**src/rtl/seq_chunk_adder.sv**
```systemverilog
// Multi-cycle adder: S = a + b + Cin, CHUNK bits per clock from the LSB, with a
// registered carry between chunks, optional signed saturation and valid/ready on both sides.
module seq_chunk_adder #(
    parameter int WIDTH = 32,
    parameter int CHUNK = 8
) (
    input  logic             clk,
    input  logic             rst_n,
    input  logic             in_valid,
    output logic             in_ready,
    input  logic [WIDTH-1:0] a,
    input  logic [WIDTH-1:0] b,
    input  logic             Cin,
    input  logic             sat,
    output logic             out_valid,
    input  logic             out_ready,
    output logic [WIDTH-1:0] S,
    output logic             Cout,
    output logic             posOverflow,
    output logic             negOverflow,
    output logic [1:0]       state_dbg
);

    localparam int NCHUNK = WIDTH / CHUNK;
    localparam int CW     = (NCHUNK > 1) ? $clog2(NCHUNK) : 1;

    typedef enum logic [1:0] {
        IDLE = 2'd0,
        RUN  = 2'd1,
        DONE = 2'd2
    } state_t;

    state_t           state_q, state_d;
    logic [CW-1:0]    cnt_q, cnt_d;
    logic             carry_q, carry_d;
    logic             sat_q, sat_d;
    logic [WIDTH-1:0] a_q, a_d;
    logic [WIDTH-1:0] b_q, b_d;
    logic [WIDTH-1:0] raw_q, raw_d;
    logic [WIDTH-1:0] s_q, s_d;
    logic             cout_q, cout_d;
    logic             pos_q, pos_d;
    logic             neg_q, neg_d;

    logic [CHUNK-1:0] a_chunk, b_chunk;
    logic [CHUNK:0]   csum;
    logic [WIDTH-1:0] raw_full;
    logic             pos_raw, neg_raw;

    always_ff @(posedge clk or negedge rst_n) begin
        if (!rst_n) begin
            state_q <= IDLE;
            cnt_q   <= '0;
            carry_q <= 1'b0;
            sat_q   <= 1'b0;
            a_q     <= '0;
            b_q     <= '0;
            raw_q   <= '0;
            s_q     <= '0;
            cout_q  <= 1'b0;
            pos_q   <= 1'b0;
            neg_q   <= 1'b0;
        end else begin
            state_q <= state_d;
            cnt_q   <= cnt_d;
            carry_q <= carry_d;
            sat_q   <= sat_d;
            a_q     <= a_d;
            b_q     <= b_d;
            raw_q   <= raw_d;
            s_q     <= s_d;
            cout_q  <= cout_d;
            pos_q   <= pos_d;
            neg_q   <= neg_d;
        end
    end

    always_comb begin
        state_d = state_q;
        cnt_d   = cnt_q;
        carry_d = carry_q;
        sat_d   = sat_q;
        a_d     = a_q;
        b_d     = b_q;
        raw_d   = raw_q;
        s_d     = s_q;
        cout_d  = cout_q;
        pos_d   = pos_q;
        neg_d   = neg_q;

        a_chunk  = a_q[cnt_q*CHUNK +: CHUNK];
        b_chunk  = b_q[cnt_q*CHUNK +: CHUNK];
        csum     = {1'b0, a_chunk} + {1'b0, b_chunk} + {{CHUNK{1'b0}}, carry_q};
        // Full raw sum as it will stand after this chunk; only meaningful on the last chunk.
        raw_full = raw_q;
        raw_full[cnt_q*CHUNK +: CHUNK] = csum[CHUNK-1:0];
        pos_raw  = ~a_q[WIDTH-1] & ~b_q[WIDTH-1] &  raw_full[WIDTH-1];
        neg_raw  =  a_q[WIDTH-1] &  b_q[WIDTH-1] & ~raw_full[WIDTH-1];

        case (state_q)
            IDLE: begin
                if (in_valid) begin
                    state_d = RUN;
                    a_d     = a;
                    b_d     = b;
                    sat_d   = sat;
                    carry_d = Cin;
                    cnt_d   = '0;
                end
            end
            RUN: begin
                raw_d   = raw_full;
                carry_d = csum[CHUNK];
                if (cnt_q == CW'(NCHUNK - 1)) begin
                    state_d = DONE;
                    cout_d  = csum[CHUNK];
                    pos_d   = pos_raw;
                    neg_d   = neg_raw;
                    if (sat_q && pos_raw)
                        s_d = {1'b0, {(WIDTH-1){1'b1}}};
                    else if (sat_q && neg_raw)
                        s_d = {1'b1, {(WIDTH-1){1'b0}}};
                    else
                        s_d = raw_full;
                end else begin
                    cnt_d = cnt_q + CW'(1);
                end
            end
            DONE: begin
                if (out_ready)
                    state_d = IDLE;
            end
            default: state_d = IDLE;
        endcase
    end

    // Handshake: a transfer happens on a rising edge where valid and ready are both high.
    assign in_ready    = (state_q == IDLE);
    assign out_valid   = (state_q == DONE);
    assign S           = s_q;
    assign Cout        = cout_q;
    assign posOverflow = pos_q;
    assign negOverflow = neg_q;
    assign state_dbg   = state_q;

endmodule

```
**config.mk**
```make
export PLATFORM = asap7
export DESIGN_NAME = seq_chunk_adder
export DESIGN_NICKNAME = d
export VERILOG_FILES = /design/src/rtl/seq_chunk_adder.sv
export SDC_FILE = /design/constraint.sdc
export NUM_CORES = 1
export LEC_CHECK = 0
export BUFFER_PORTS_ARGS = -buffer_cell BUFx4_ASAP7_75t_R
export CAP_MARGIN = 20
export CORE_UTILIZATION = 35
export CORNER = TC
export CTS_BUF_LIST = BUFx4_ASAP7_75t_R
export CTS_CLUSTER_DIAMETER = 10
export CTS_CLUSTER_SIZE = 24
export DETAILED_ROUTE_END_ITERATION = 12
export PLACE_DENSITY = 0.53
export SLEW_MARGIN = 25
export SYNTH_ARGS = -nofsm -noshare
export SYNTH_HDL_FRONTEND = slang
export SYNTH_SLANG_ARGS = --single-unit
```
**constraint.sdc**
```tcl
# times in ps, capacitances in fF
create_clock -name clk -period 890 [get_ports clk]
set_input_delay 44.5 -clock clk [delete_from_list [all_inputs] [get_ports clk]]
set_output_delay 44.5 -clock clk [all_outputs]
set_load 2 [all_outputs]
```
### Yosys cells after proc, flatten, opt, wreduce, memory -nomap -nowiden

Cells that the tools add are included.
Widths: inputs -> output; s select.

* register bits after elaboration: 137
* input bits: 70
* output and inout bits: 39
* logic and storage cells: 54

* add/subtract/negate cells: 4
* equal/unequal tests: 7
* shifts and indexed selects: 4
* mux-type cells: 12
* bitwise logic cells: 7
* reductions and logical operators: 9

Operator list (number)
* $mux 32: 2
* $shiftx 32x6->8: 2
* $neg 5->34: 1
* $shift 8x34->32 const A: 1
* $shiftx 8x34->32: 1
* $bwmux 32: 1
* $mux 2: 5
* $add 8x8->9: 1
* $add 9x1->9: 1
* $ne 2x2->1 const B: 3
* $pmux 2 s3: 1
* $reduce_and 2->1: 3
* $reduce_and 3->1: 2
* $and 1x1->1: 4
* $eq 2x2->1 const B: 2
* $pmux 2 s2: 1
* $not 1->1: 3
* $add 2x1->2 const B: 1
* $eq 2x1->1 const B: 1
* $logic_and 1x1->1: 2
* $logic_not 2->1: 1
* $ne 2x1->1 const B: 1
* $pmux 1 s2: 1
* $reduce_bool 2->1: 1
* $mux 1: 1

### Longest topological paths before layout

Gate-level depths: netlist (run 1).

* depth in word-level cells: 10
* depth in mapped cells: 17
* gate-level depth less buffers: 12

### Least setup slack after synthesis (run 1)

OpenSTA, ideal clock, no wires.

* path kind: flip-flop to flip-flop
* from: register cnt_q[0]
* to: register s_q[28], in the netlist S[28]
* setup time: 18.8 ps
* arrival: 525.0 ps
* data required time: 871.2 ps
* slack: 346.2 ps
* cell stages (with the launch flop): 18
* path buffers: 6
* period minus slack after synthesis: 543.8 ps
* cells stage by stage: DFFASRHQNx1 BUFx12f BUFx3 BUFx2 BUFx2 NAND2x1 OA211x2 AO21x1 FAx1 INVx1 AO221x1 AND5x1 OR4x1 OA211x2 BUFx6f BUFx12f AOI211x1 OA22x2

* cells in the longest elaborated chain, start to end: 10
* elaborated cells on any way between the ends: 17
* those cells by class: add/sub: 3; eq/ne: 1; shift: 4; mux: 3; bitwise: 3; reduce/logical: 3

Ends and longest elaborated chain
* start, declared: line 34 `logic [CW-1:0] cnt_q, cnt_d;`
* start signal, assigned: line 65 `cnt_q <= cnt_d;`
* $shiftx 32x6->8, on equally long branches: line 91, 92
* $add 8x8->9: line 93 `csum = {1'b0, a_chunk} + {1'b0, b_chunk} + {{CHUNK{1'b0}}, carry_q};`
* $add 9x1->9: line 93
* $shiftx 8x34->32: line 96 `raw_full[cnt_q*CHUNK +: CHUNK] = csum[CHUNK-1:0];`
* $bwmux 32: line 96
* $not 1->1: line 98 `neg_raw = a_q[WIDTH-1] & b_q[WIDTH-1] & ~raw_full[WIDTH-1];`
* $and 1x1->1: line 98
* $logic_and 1x1->1: line 121 `else if (sat_q && neg_raw)`
* $mux 32: line 121
* $mux 32: line 119 `if (sat_q && pos_raw)`
* end signal, assigned: line 59 `s_q <= '0;`
* end signal, assigned: line 71 `s_q <= s_d;`
* end, declared: line 40 `logic [WIDTH-1:0] s_q, s_d;`

Several ways; a longest one is shown, not always the timed one.
A chain may end at the register's enable or synchronous reset.

### Worst setup path after layout (run 1)

* from: register cnt_q[1]
* to: register s_q[22], in the netlist S[22]

Same word-level chain as after synthesis.

==> run_results.csv, run 1 <==
group,metric,value,unit
status,status,"completed",
synthesis,async_reset_ff_share,100,%
synthesis,post-synth-top-area-cell,"DFFASRHQNx1",
placed_design,port_buffers,108,
floorplanning,core-area,319,um^2
global_route,grt_use_total,7.59,%
worst_setup_path,timing.rr.end,"S[22]",
synthesis,synth_cell_types,35,
clock_tree,cts_root_buf,"BUFx4",
detailed_routing,first_pass_iters,3,
clock_tree,path_clk_slew,26,ps
placed_design,dp_hpwl,1660,um
detailed_routing,wl_m4,134,um
sta,finalClockSkew,5.30,ps
synthesis,yosysMostFrequentCell,"DFFASRHQNx1",
detailed_routing,ant_nets,0,
finish,drive_gt1_share,35.9,%
worst_setup_path,arrival,633,ps
sta,maxSlewViolCount,0,
worst_setup_path,crit_path_frequent_cell,"OA211x2",
finish,nets,1112,
worst_setup_path,critical_path.top_delay_family,"compound AO/OA/AOI/OAI gates",
sta,setup_violations,0,
sta,period_needed,575,ps
sta,tightest_slew,196,ps
finish,regArea,51.9,um^2
finish,antennaDiodeCount,0,
floorplanning,ios,109,
finish,multi_input_area,51.8,um^2
sta,finalHoldViolCount,0,
placed_design,pre_cts_ws,292,ps
finish,num-fill-cells,1620,
hold_path,whs_path_depth,3,
detailed_routing,dr_wl_m3,1200,um
worst_setup_path,slowest_stage,"OA211x2",
floorplanning,rows,66,
synthesis,synthCells,746,
detailed_routing,via_per_inst,6.50,
floorplanning,die-area,396,um^2
global_route,grt_pass1_vias,7192,
global_route,grt_pass1_wl,3770,um
clock_tree,cts_buffers,17,
clock_tree,cts_sinks,137,
clock_tree,clockBufferDepth,2,
synthesis,ys_warn_count,1,
clock_tree,cts_tree,"done",
clock_tree,cts_max_level,4,
sta,rsz0062_at_grt,"false",
synthesis,synthFlopType,"DFFASRHQNx1",
synthesis,yosys.area.top_type_share,46.3,%
hold_path,min-delay-start,"a[10]",
job,max-cap-violations,0,
finish,fin_util,43.6,%
worst_setup_path,required,948,ps
floorplanning,fp.dieH,19.9,um
finish,syn2layout_area_growth,23.7,%
detailed_routing,drc,0,
detailed_routing,drt-initial-drc-count,209,
clock_tree,cts-resized-gates,0,
placed_design,gp_congestion,0.537,
synthesis,synth_area,112,um^2
hold_path,hp-class,"in2reg",
synthesis,yosys-top-cells-area,"DFFASRHQNx1, AO21x1, AOI211x1",
detailed_routing,drt_wl_total,2410,um
sta,fmax,1740,MHz
clock_tree,cts_setup_buffers,0,
worst_setup_path,cp_max_fo,32,
hold_path,holdPathEnd,"a_q[10]",
floorplanning,die_x,19.9,um
worst_setup_path,worstReg2RegStart,"cnt_q[1]",
sta,fin_crit_sh,64.7,%
synthesis,yosys-top-cells-count,"DFFASRHQNx1, AO21x1, NOR2x1",
worst_setup_path,r2r_setup_slack,315,ps
worst_setup_path,cp-end-kind,"flip-flop",
sta,worst_slack,315,ps
sta,max_slew_margin,38.6,%
detailed_routing,wl_m2,1020,um
synthesis,seq_area_frac_synth,46.3,%
synthesis,ys_ff_latch,137,
detailed_routing,via_count,7703,
worst_setup_path,slowest_delay,97,ps
detailed_routing,wl_per_cell,2.04,um
clock_tree,clk_latency,76,ps
floorplanning,initial_core_util,35.3,%
worst_setup_path,reg2regPathDepth,12,
synthesis,avgSynthCellArea,0.151,um^2
worst_setup_path,worstPathCellList,"BUFx3, INVx2, OA211x2, AO21x1, FAx1, INVx1, AO221x1, AND5x1, OR4x1, OA211x2, AOI211x1, OA22x2",
worst_setup_path,crit_buf_inv,3,
worst_setup_path,cp-start-kind,"flip-flop",
global_route,grt_max_degree,133,
global_route,grt_overflow_total,0,
worst_setup_path,worst-setup-path-type,"reg2reg",
sta,tns,0,ps
==> placed cells by master (no fill, tap or decap), types with 28 or more instances in the layout <==
master       synthesis  routed
DFFASRHQNx1        137     137
TIEHIx1              1     137
BUFx4                0     125
AO21x1              94      94
NOR2x1              85      85
INVx1               80      80
BUFx2               42      69
AND2x2              56      56
AOI211x1            44      44
OA22x2              33      33
NAND2x1             32      32
OA211x2             28      28
==> final cells by class <==
type / count / area share (%)
flip-flops and latches: 137 / 37.4
multi-input cells: 474 / 37.3
repair buffers: 191 / 13.5
tie cells: 137 / 4.31
well taps: 132 / 2.77
inverters: 82 / 2.60
clock buffers: 17 / 1.25
clock inverters: 15 / 0.903
==> repair_timing <==
action | 4_1_cts | 5_1_grt
hold buffers | 66 | 3
endpoints found under the setup margin | 0 | 0
endpoints found under the hold margin | 66 | 42
==> worst max-delay path by stage <==
stage                  start     to  slack, ps  depth (start not counted)
floorplan           cnt_q[0]  S[28]        346                         17
global placement    cnt_q[1]  S[17]        300                         12
detailed placement  cnt_q[1]  S[13]        292                         12
CTS                 cnt_q[1]  S[13]        288                         12
global route        cnt_q[1]  S[12]        285                         12
finish              cnt_q[1]  S[22]        315                         12
==> registers in the layout, indices dropped and copies added (netlist names) <==
register / cells
posOverflow: 1
raw_q: 32
b_q: 32
Cout: 1
a_q: 32
state_dbg: 2
negOverflow: 1
cnt_q: 2
carry_q: 1
sat_q: 1
S: 32
==> worst register-to-register path: stages, from the launching register on <==
cell and delay, ps:
DFFASRHQNx1 57, BUFx3 45, INVx2 51, OA211x2 57
AO21x1 28, FAx1 30, INVx1 21, AO221x1 36
AND5x1 27, OR4x1 36, OA211x2 97, AOI211x1 46
OA22x2 28
==> routing by layer <==
layer	GRT usage (%)	vias to the layer above	part of all wire, %
M5	1.66	0	2.4
M3	15.5	290	50
M1	-	2970	-
M6	0	0	0
M4	2.04	57	5.6
M7	0	-	0
M2	17.9	4386	42
==> logic make-up after synthesis <==
kind of cell	share of synthesized area (%)
flops	46.3
other cells	0.0390
buf+inv	7.58
simple gates	16.4
compound gates	26.9
xor+xnor	1.57
fa+ha+maj	1.30
==> metrics by stage <==
stage          instances  cell area [um^2]  hold slack (ps)
2_1_floorplan        882               118             23.3
4_1_cts             1175               137             3.02
5_1_grt             1185               139             2.70
3_5_place_dp        1077               129             56.9
6_report            1185               139             8.94
3_3_place_gp        1077               129             57.1
Power of run 1 is left out: the tool's default activity adds up to more than one toggle a clock period on the data nets, which glitch-free logic cannot reach.
==> run 2: changes to the inputs <==
clock period = 580 ps   (was 890 ps; I/O delays follow)
==> run 2 against run 1 <==
  * Sequential share of layout area down 1.4 points
  * Global-route usage rose by 0.38 points
  * Core utilization is 1.7 points higher
  * Sequential cell count unchanged
  * Critical path depth grew 1
  * Hold slack got worse by 0.66 ps
  * Cell count rose by 5.7%
  * Wire length rose by 4.1%
  * Worst setup slack worse by 290 ps
  * Die area unchanged
  * Register-to-register slack got worse by 290 ps
  * Clock-buffer cell count grew 1
==> run_results.csv, run 2 (synthesized netlist as in run 1, its figures left out) <==
group,metric,value,unit
status,status,"completed",
clock_tree,cts-resized-gates,0,
worst_setup_path,critical_path.top_delay_family,"compound AO/OA/AOI/OAI gates",
placed_design,dp_hpwl,1710,um
detailed_routing,wl_m2,1020,um
clock_tree,cts_setup_buffers,0,
sta,tns,0,ps
placed_design,port_buffers,108,
clock_tree,clk_latency,78,ps
detailed_routing,drt-initial-drc-count,146,
worst_setup_path,cp-end-kind,"flip-flop",
floorplanning,ios,109,
worst_setup_path,slowest_stage,"DFFASRHQNx1",
floorplanning,die-area,396,um^2
worst_setup_path,cp_max_fo,65,
worst_setup_path,crit_buf_inv,4,
finish,fin_util,45.3,%
detailed_routing,drt_wl_total,2510,um
sta,setup_violations,0,
hold_path,hp-class,"in2reg",
detailed_routing,via_per_inst,6.43,
finish,syn2layout_area_growth,28.6,%
worst_setup_path,worst-setup-path-type,"reg2reg",
sta,rsz0062_at_grt,"false",
hold_path,min-delay-start,"b[14]",
detailed_routing,via_count,8050,
sta,maxSlewViolCount,0,
detailed_routing,ant_nets,0,
detailed_routing,drc,0,
clock_tree,cts_root_buf,"BUFx4",
clock_tree,cts_tree,"done",
worst_setup_path,arrival,614,ps
detailed_routing,wl_m4,137,um
finish,drive_gt1_share,39.7,%
clock_tree,cts_max_level,4,
sta,finalHoldViolCount,0,
floorplanning,rows,66,
worst_setup_path,worstReg2RegStart,"cnt_q[0]",
global_route,grt_use_total,7.97,%
finish,antennaDiodeCount,0,
floorplanning,die_x,19.9,um
clock_tree,cts_buffers,17,
worst_setup_path,required,639,ps
worst_setup_path,cp-start-kind,"flip-flop",
floorplanning,initial_core_util,35.3,%
detailed_routing,wl_per_cell,2.01,um
sta,period_needed,555,ps
clock_tree,clockBufferDepth,2,
floorplanning,core-area,319,um^2
finish,most-common-layout-cells,"DFFASRHQNx1, TIEHIx1, BUFx2",
global_route,grt_max_degree,133,
worst_setup_path,worstPathCellList,"BUFx10, INVx2, OAI21x1, AO21x1, FAx1, INVx1, AO221x1, AND5x1, OR4x1, OA211x2, BUFx3, AOI211x1, OA22x2",
detailed_routing,dr_wl_m3,1300,um
clock_tree,path_clk_slew,28,ps
job,max-cap-violations,0,
global_route,grt_pass1_vias,7743,
finish,nets,1180,
worst_setup_path,slowest_delay,63,ps
global_route,grt_pass1_wl,3970,um
global_route,grt_overflow_total,0,
placed_design,gp_congestion,0.548,
sta,tightest_slew,128,ps
sta,max_slew_margin,60.0,%
worst_setup_path,crit_start,"cnt_q[0]",
sta,fmax,1800,MHz
detailed_routing,first_pass_iters,4,
floorplanning,fp.dieH,19.9,um
clock_tree,cts_sinks,137,
sta,fin_crit_sh,95.7,%
sta,finalClockSkew,6.34,ps
[run 2: per-stage QoR]
step / instance area (um^2) / hold slack, ps / instances / setup WS [ps]
floorplan: 118 / 7.84 / 882 / 36.2
global placement: 129 / 57.3 / 1080 / 70.3
detailed placement: 130 / 57.8 / 1082 / 66.3
CTS: 143 / 0.00859 / 1246 / 58.3
global route: 144 / 2.59 / 1252 / 17.9
finish: 144 / 8.28 / 1252 / 25.1
[run 2: final timing paths]
| path | slack, ps | endpoint | cells past startpoint |
|---|---|---|---|
| min reg2reg | 56 | raw_q[17] | 1 |
| max reg2reg | 25 | S[11] | 13 |
| min in group asynchronous | 13 | S[19] | 5 |
| max in group asynchronous | 465 | b_q[24] | 6 |
| min | 8 | b_q[14] | 4 |
| max | 25 | S[11] | 13 |
[run 2: timing repair]
item,in CTS,in global routing
endpoints found under the hold margin,122,38
hold buffers,133,2
endpoints found under the setup margin,0,0
[run 2: cell type report]
| type | count | area (um^2) |
|---|---|---|
| Inverter | 82 | 3.62 |
| Fill cell | 1711 | 174 |
| Sequential cell | 137 | 51.9 |
| Multi-Input combinational cell | 474 | 51.8 |
| Tie cell | 137 | 5.99 |
| Clock buffer | 18 | 1.84 |
| Timing Repair Buffer | 259 | 24.0 |
| Tap cell | 132 | 3.85 |
| Clock inverter | 13 | 1.41 |
[run 2: tightest hold or removal path, delay by kind of cell]
family | cells | cell delay, ps
AO/OA/AOI/OAI | 1 | 19
buffers and inverters | 3 | 56
[run 2: layer usage]
metal | up-vias | track usage [%] | part of all wire, %
M3 | 318 | 16.8 | 52
M6 | 0 | 0 | 0
M1 | 3105 | - | -
M2 | 4560 | 18.3 | 41
M4 | 67 | 1.94 | 5.5
M5 | 0 | 1.71 | 2.3
M7 | - | 0 | 0
Power of run 2 is left out for the same reason.
==> run 3: changes to the inputs <==
CAP_MARGIN = unset   (was 20)
CELL_PAD_IN_SITES_DETAIL_PLACEMENT = 0   (was unset)
CELL_PAD_IN_SITES_GLOBAL_PLACEMENT = 1   (was unset)
CORE_ASPECT_RATIO = 0.6   (was unset)
PLACE_DENSITY = 0.62   (was 0.53)
==> run 3 against run 2 <==
  * First-iteration DRC count grew 50%
  * Wire length grew 3.9%
  * Die area grew 0.59%
  * Sequential share of layout area rose by 0.34 points
  * Cell count down 2.1%
  * Sequential cell count unchanged
  * Global-route usage is 0.18 points higher
==> run_results.csv, run 3 (synthesized netlist as in run 1, its figures left out) <==
group,metric,value,unit
placed_design,port_buffers,108,
clock_tree,cts_buffers,17,
job,max-cap-violations,0,
detailed_routing,via_per_inst,6.76,
sta,tightest_slew,253,ps
detailed_routing,drt_wl_total,2610,um
global_route,grt_overflow_total,0,
placed_design,gp_congestion,0.559,
sta,maxSlewViolCount,0,
floorplanning,die_x,25.1,um
hold_path,min-delay-start,"in_valid",
clock_tree,clockBufferDepth,2,
placed_design,dp_hpwl,1830,um
floorplanning,ios,109,
status,status,"completed",
finish,drive_gt1_share,39.9,%
global_route,grt_pass1_wl,4000,um
clock_tree,cts_root_buf,"BUFx4",
finish,multi_input_area,51.8,um^2
detailed_routing,drc,0,
hold_path,holdPathEnd,"carry_q",
clock_tree,path_clk_slew,24,ps
clock_tree,cts_tree,"done",
finish,num-fill-cells,1706,
sta,rsz0062_at_grt,"false",
hold_path,whs_path_depth,4,
floorplanning,initial_core_util,35.4,%
sta,finalClockSkew,6.03,ps
finish,mostFrequentLayoutCell,"BUFx2",
worst_setup_path,worstReg2RegStart,"cnt_q[0]",
sta,period_needed,559,ps
clock_tree,cts-resized-gates,0,
global_route,grt_pass1_vias,7405,
worst_setup_path,arrival,619,ps
finish,most-common-layout-cells,"BUFx2, DFFASRHQNx1, TIEHIx1",
worst_setup_path,r2r_setup_slack,21,ps
worst_setup_path,timing.rr.end,"S[2]",
floorplanning,rows,51,
finish,syn2layout_area_growth,27.5,%
worst_setup_path,cp_max_fo,46,
sta,tns,0,ps
finish,regArea,51.9,um^2
detailed_routing,drt-initial-drc-count,219,
clock_tree,cts_setup_buffers,0,
detailed_routing,wl_per_cell,2.13,um
worst_setup_path,cp-start-kind,"flip-flop",
detailed_routing,first_pass_iters,5,
clock_tree,postCtsHoldBufs,135,
hold_path,hp-class,"in2reg",
detailed_routing,ant_nets,0,
clock_tree,cts_sinks,137,
floorplanning,core-area,318,um^2
floorplanning,fp.dieH,15.9,um
worst_setup_path,worst-setup-path-type,"reg2reg",
floorplanning,die-area,399,um^2
clock_tree,clk_latency,79,ps
finish,nets,1183,
sta,max_slew_margin,20.9,%
clock_tree,cts_max_level,4,
sta,fmax,1790,MHz
sta,finalHoldViolCount,0,
finish,antennaDiodeCount,0,
global_route,grt_max_degree,133,
global_route,grt_use_total,8.16,%
detailed_routing,via_count,8284,
worst_setup_path,reg2regPathDepth,13,
worst_setup_path,required,639,ps
sta,setup_violations,0,
worst_setup_path,cp-end-kind,"flip-flop",
sta,fin_crit_sh,96.4,%
[run 3: critical path: stages, from the launching register on]
cell and delay, ps:
DFFASRHQNx1 67, BUFx10 37, INVx2 52, OAI21x1 17, AO21x1 29, FAx1 29, INVx1 22, AO221x1 36
AND5x1 26, NOR2x1 20, XNOR2x2 52, OAI21x1 36, BUFx3 48, OA22x2 35
[run 3: how the worst max path moves through the flow]
stage	from	to	slack, ps
6_report	cnt_q[0]	S[2]	21
3_3_place_gp	cnt_q[0]	raw_q[25]	34
3_5_place_dp	cnt_q[0]	S[2]	41
5_1_grt	cnt_q[0]	S[4]	3
2_1_floorplan	cnt_q[0]	S[28]	36
4_1_cts	cnt_q[0]	S[2]	38
[run 3: cell type report]
cell class	count	share of cell area, %
Tie cell	137	4.19
Clock buffer	17	1.21
Multi-Input combinational cell	474	36.2
Clock inverter	15	0.713
Inverter	82	2.53
Sequential cell	137	36.3
Tap cell	102	2.08
Timing Repair Buffer	262	16.8
[run 3: per-stage QoR]
stage	hold WS, ps	util [%]	instance area, um^2	setup slack, ps	cells
after floorplan	7.84	-	118	36.2	882
after global placement	55.5	40.5	128	33.7	1049
after detailed placement	55.3	40.6	129	40.8	1053
after CTS	2.21	44.6	141	37.8	1220
after global routing	0.506	45.1	143	3.48	1226
final	5.98	45.1	143	20.7	1226
[run 3: layer usage]
layer / track usage [%] / vias to the layer above / wire length, um / share of wire (%)
M7: 0 / - / 0 / 0
M6: 0 / 0 / 0 / 0
M5: 1.67 / 0 / 60 / 2.3
M1: - / 3112 / - / -
M4: 3.27 / 91 / 208 / 8.0
M2: 22.2 / 4663 / 1260 / 48
M3: 13.2 / 418 / 1080 / 41
Power of run 3 is left out for the same reason.
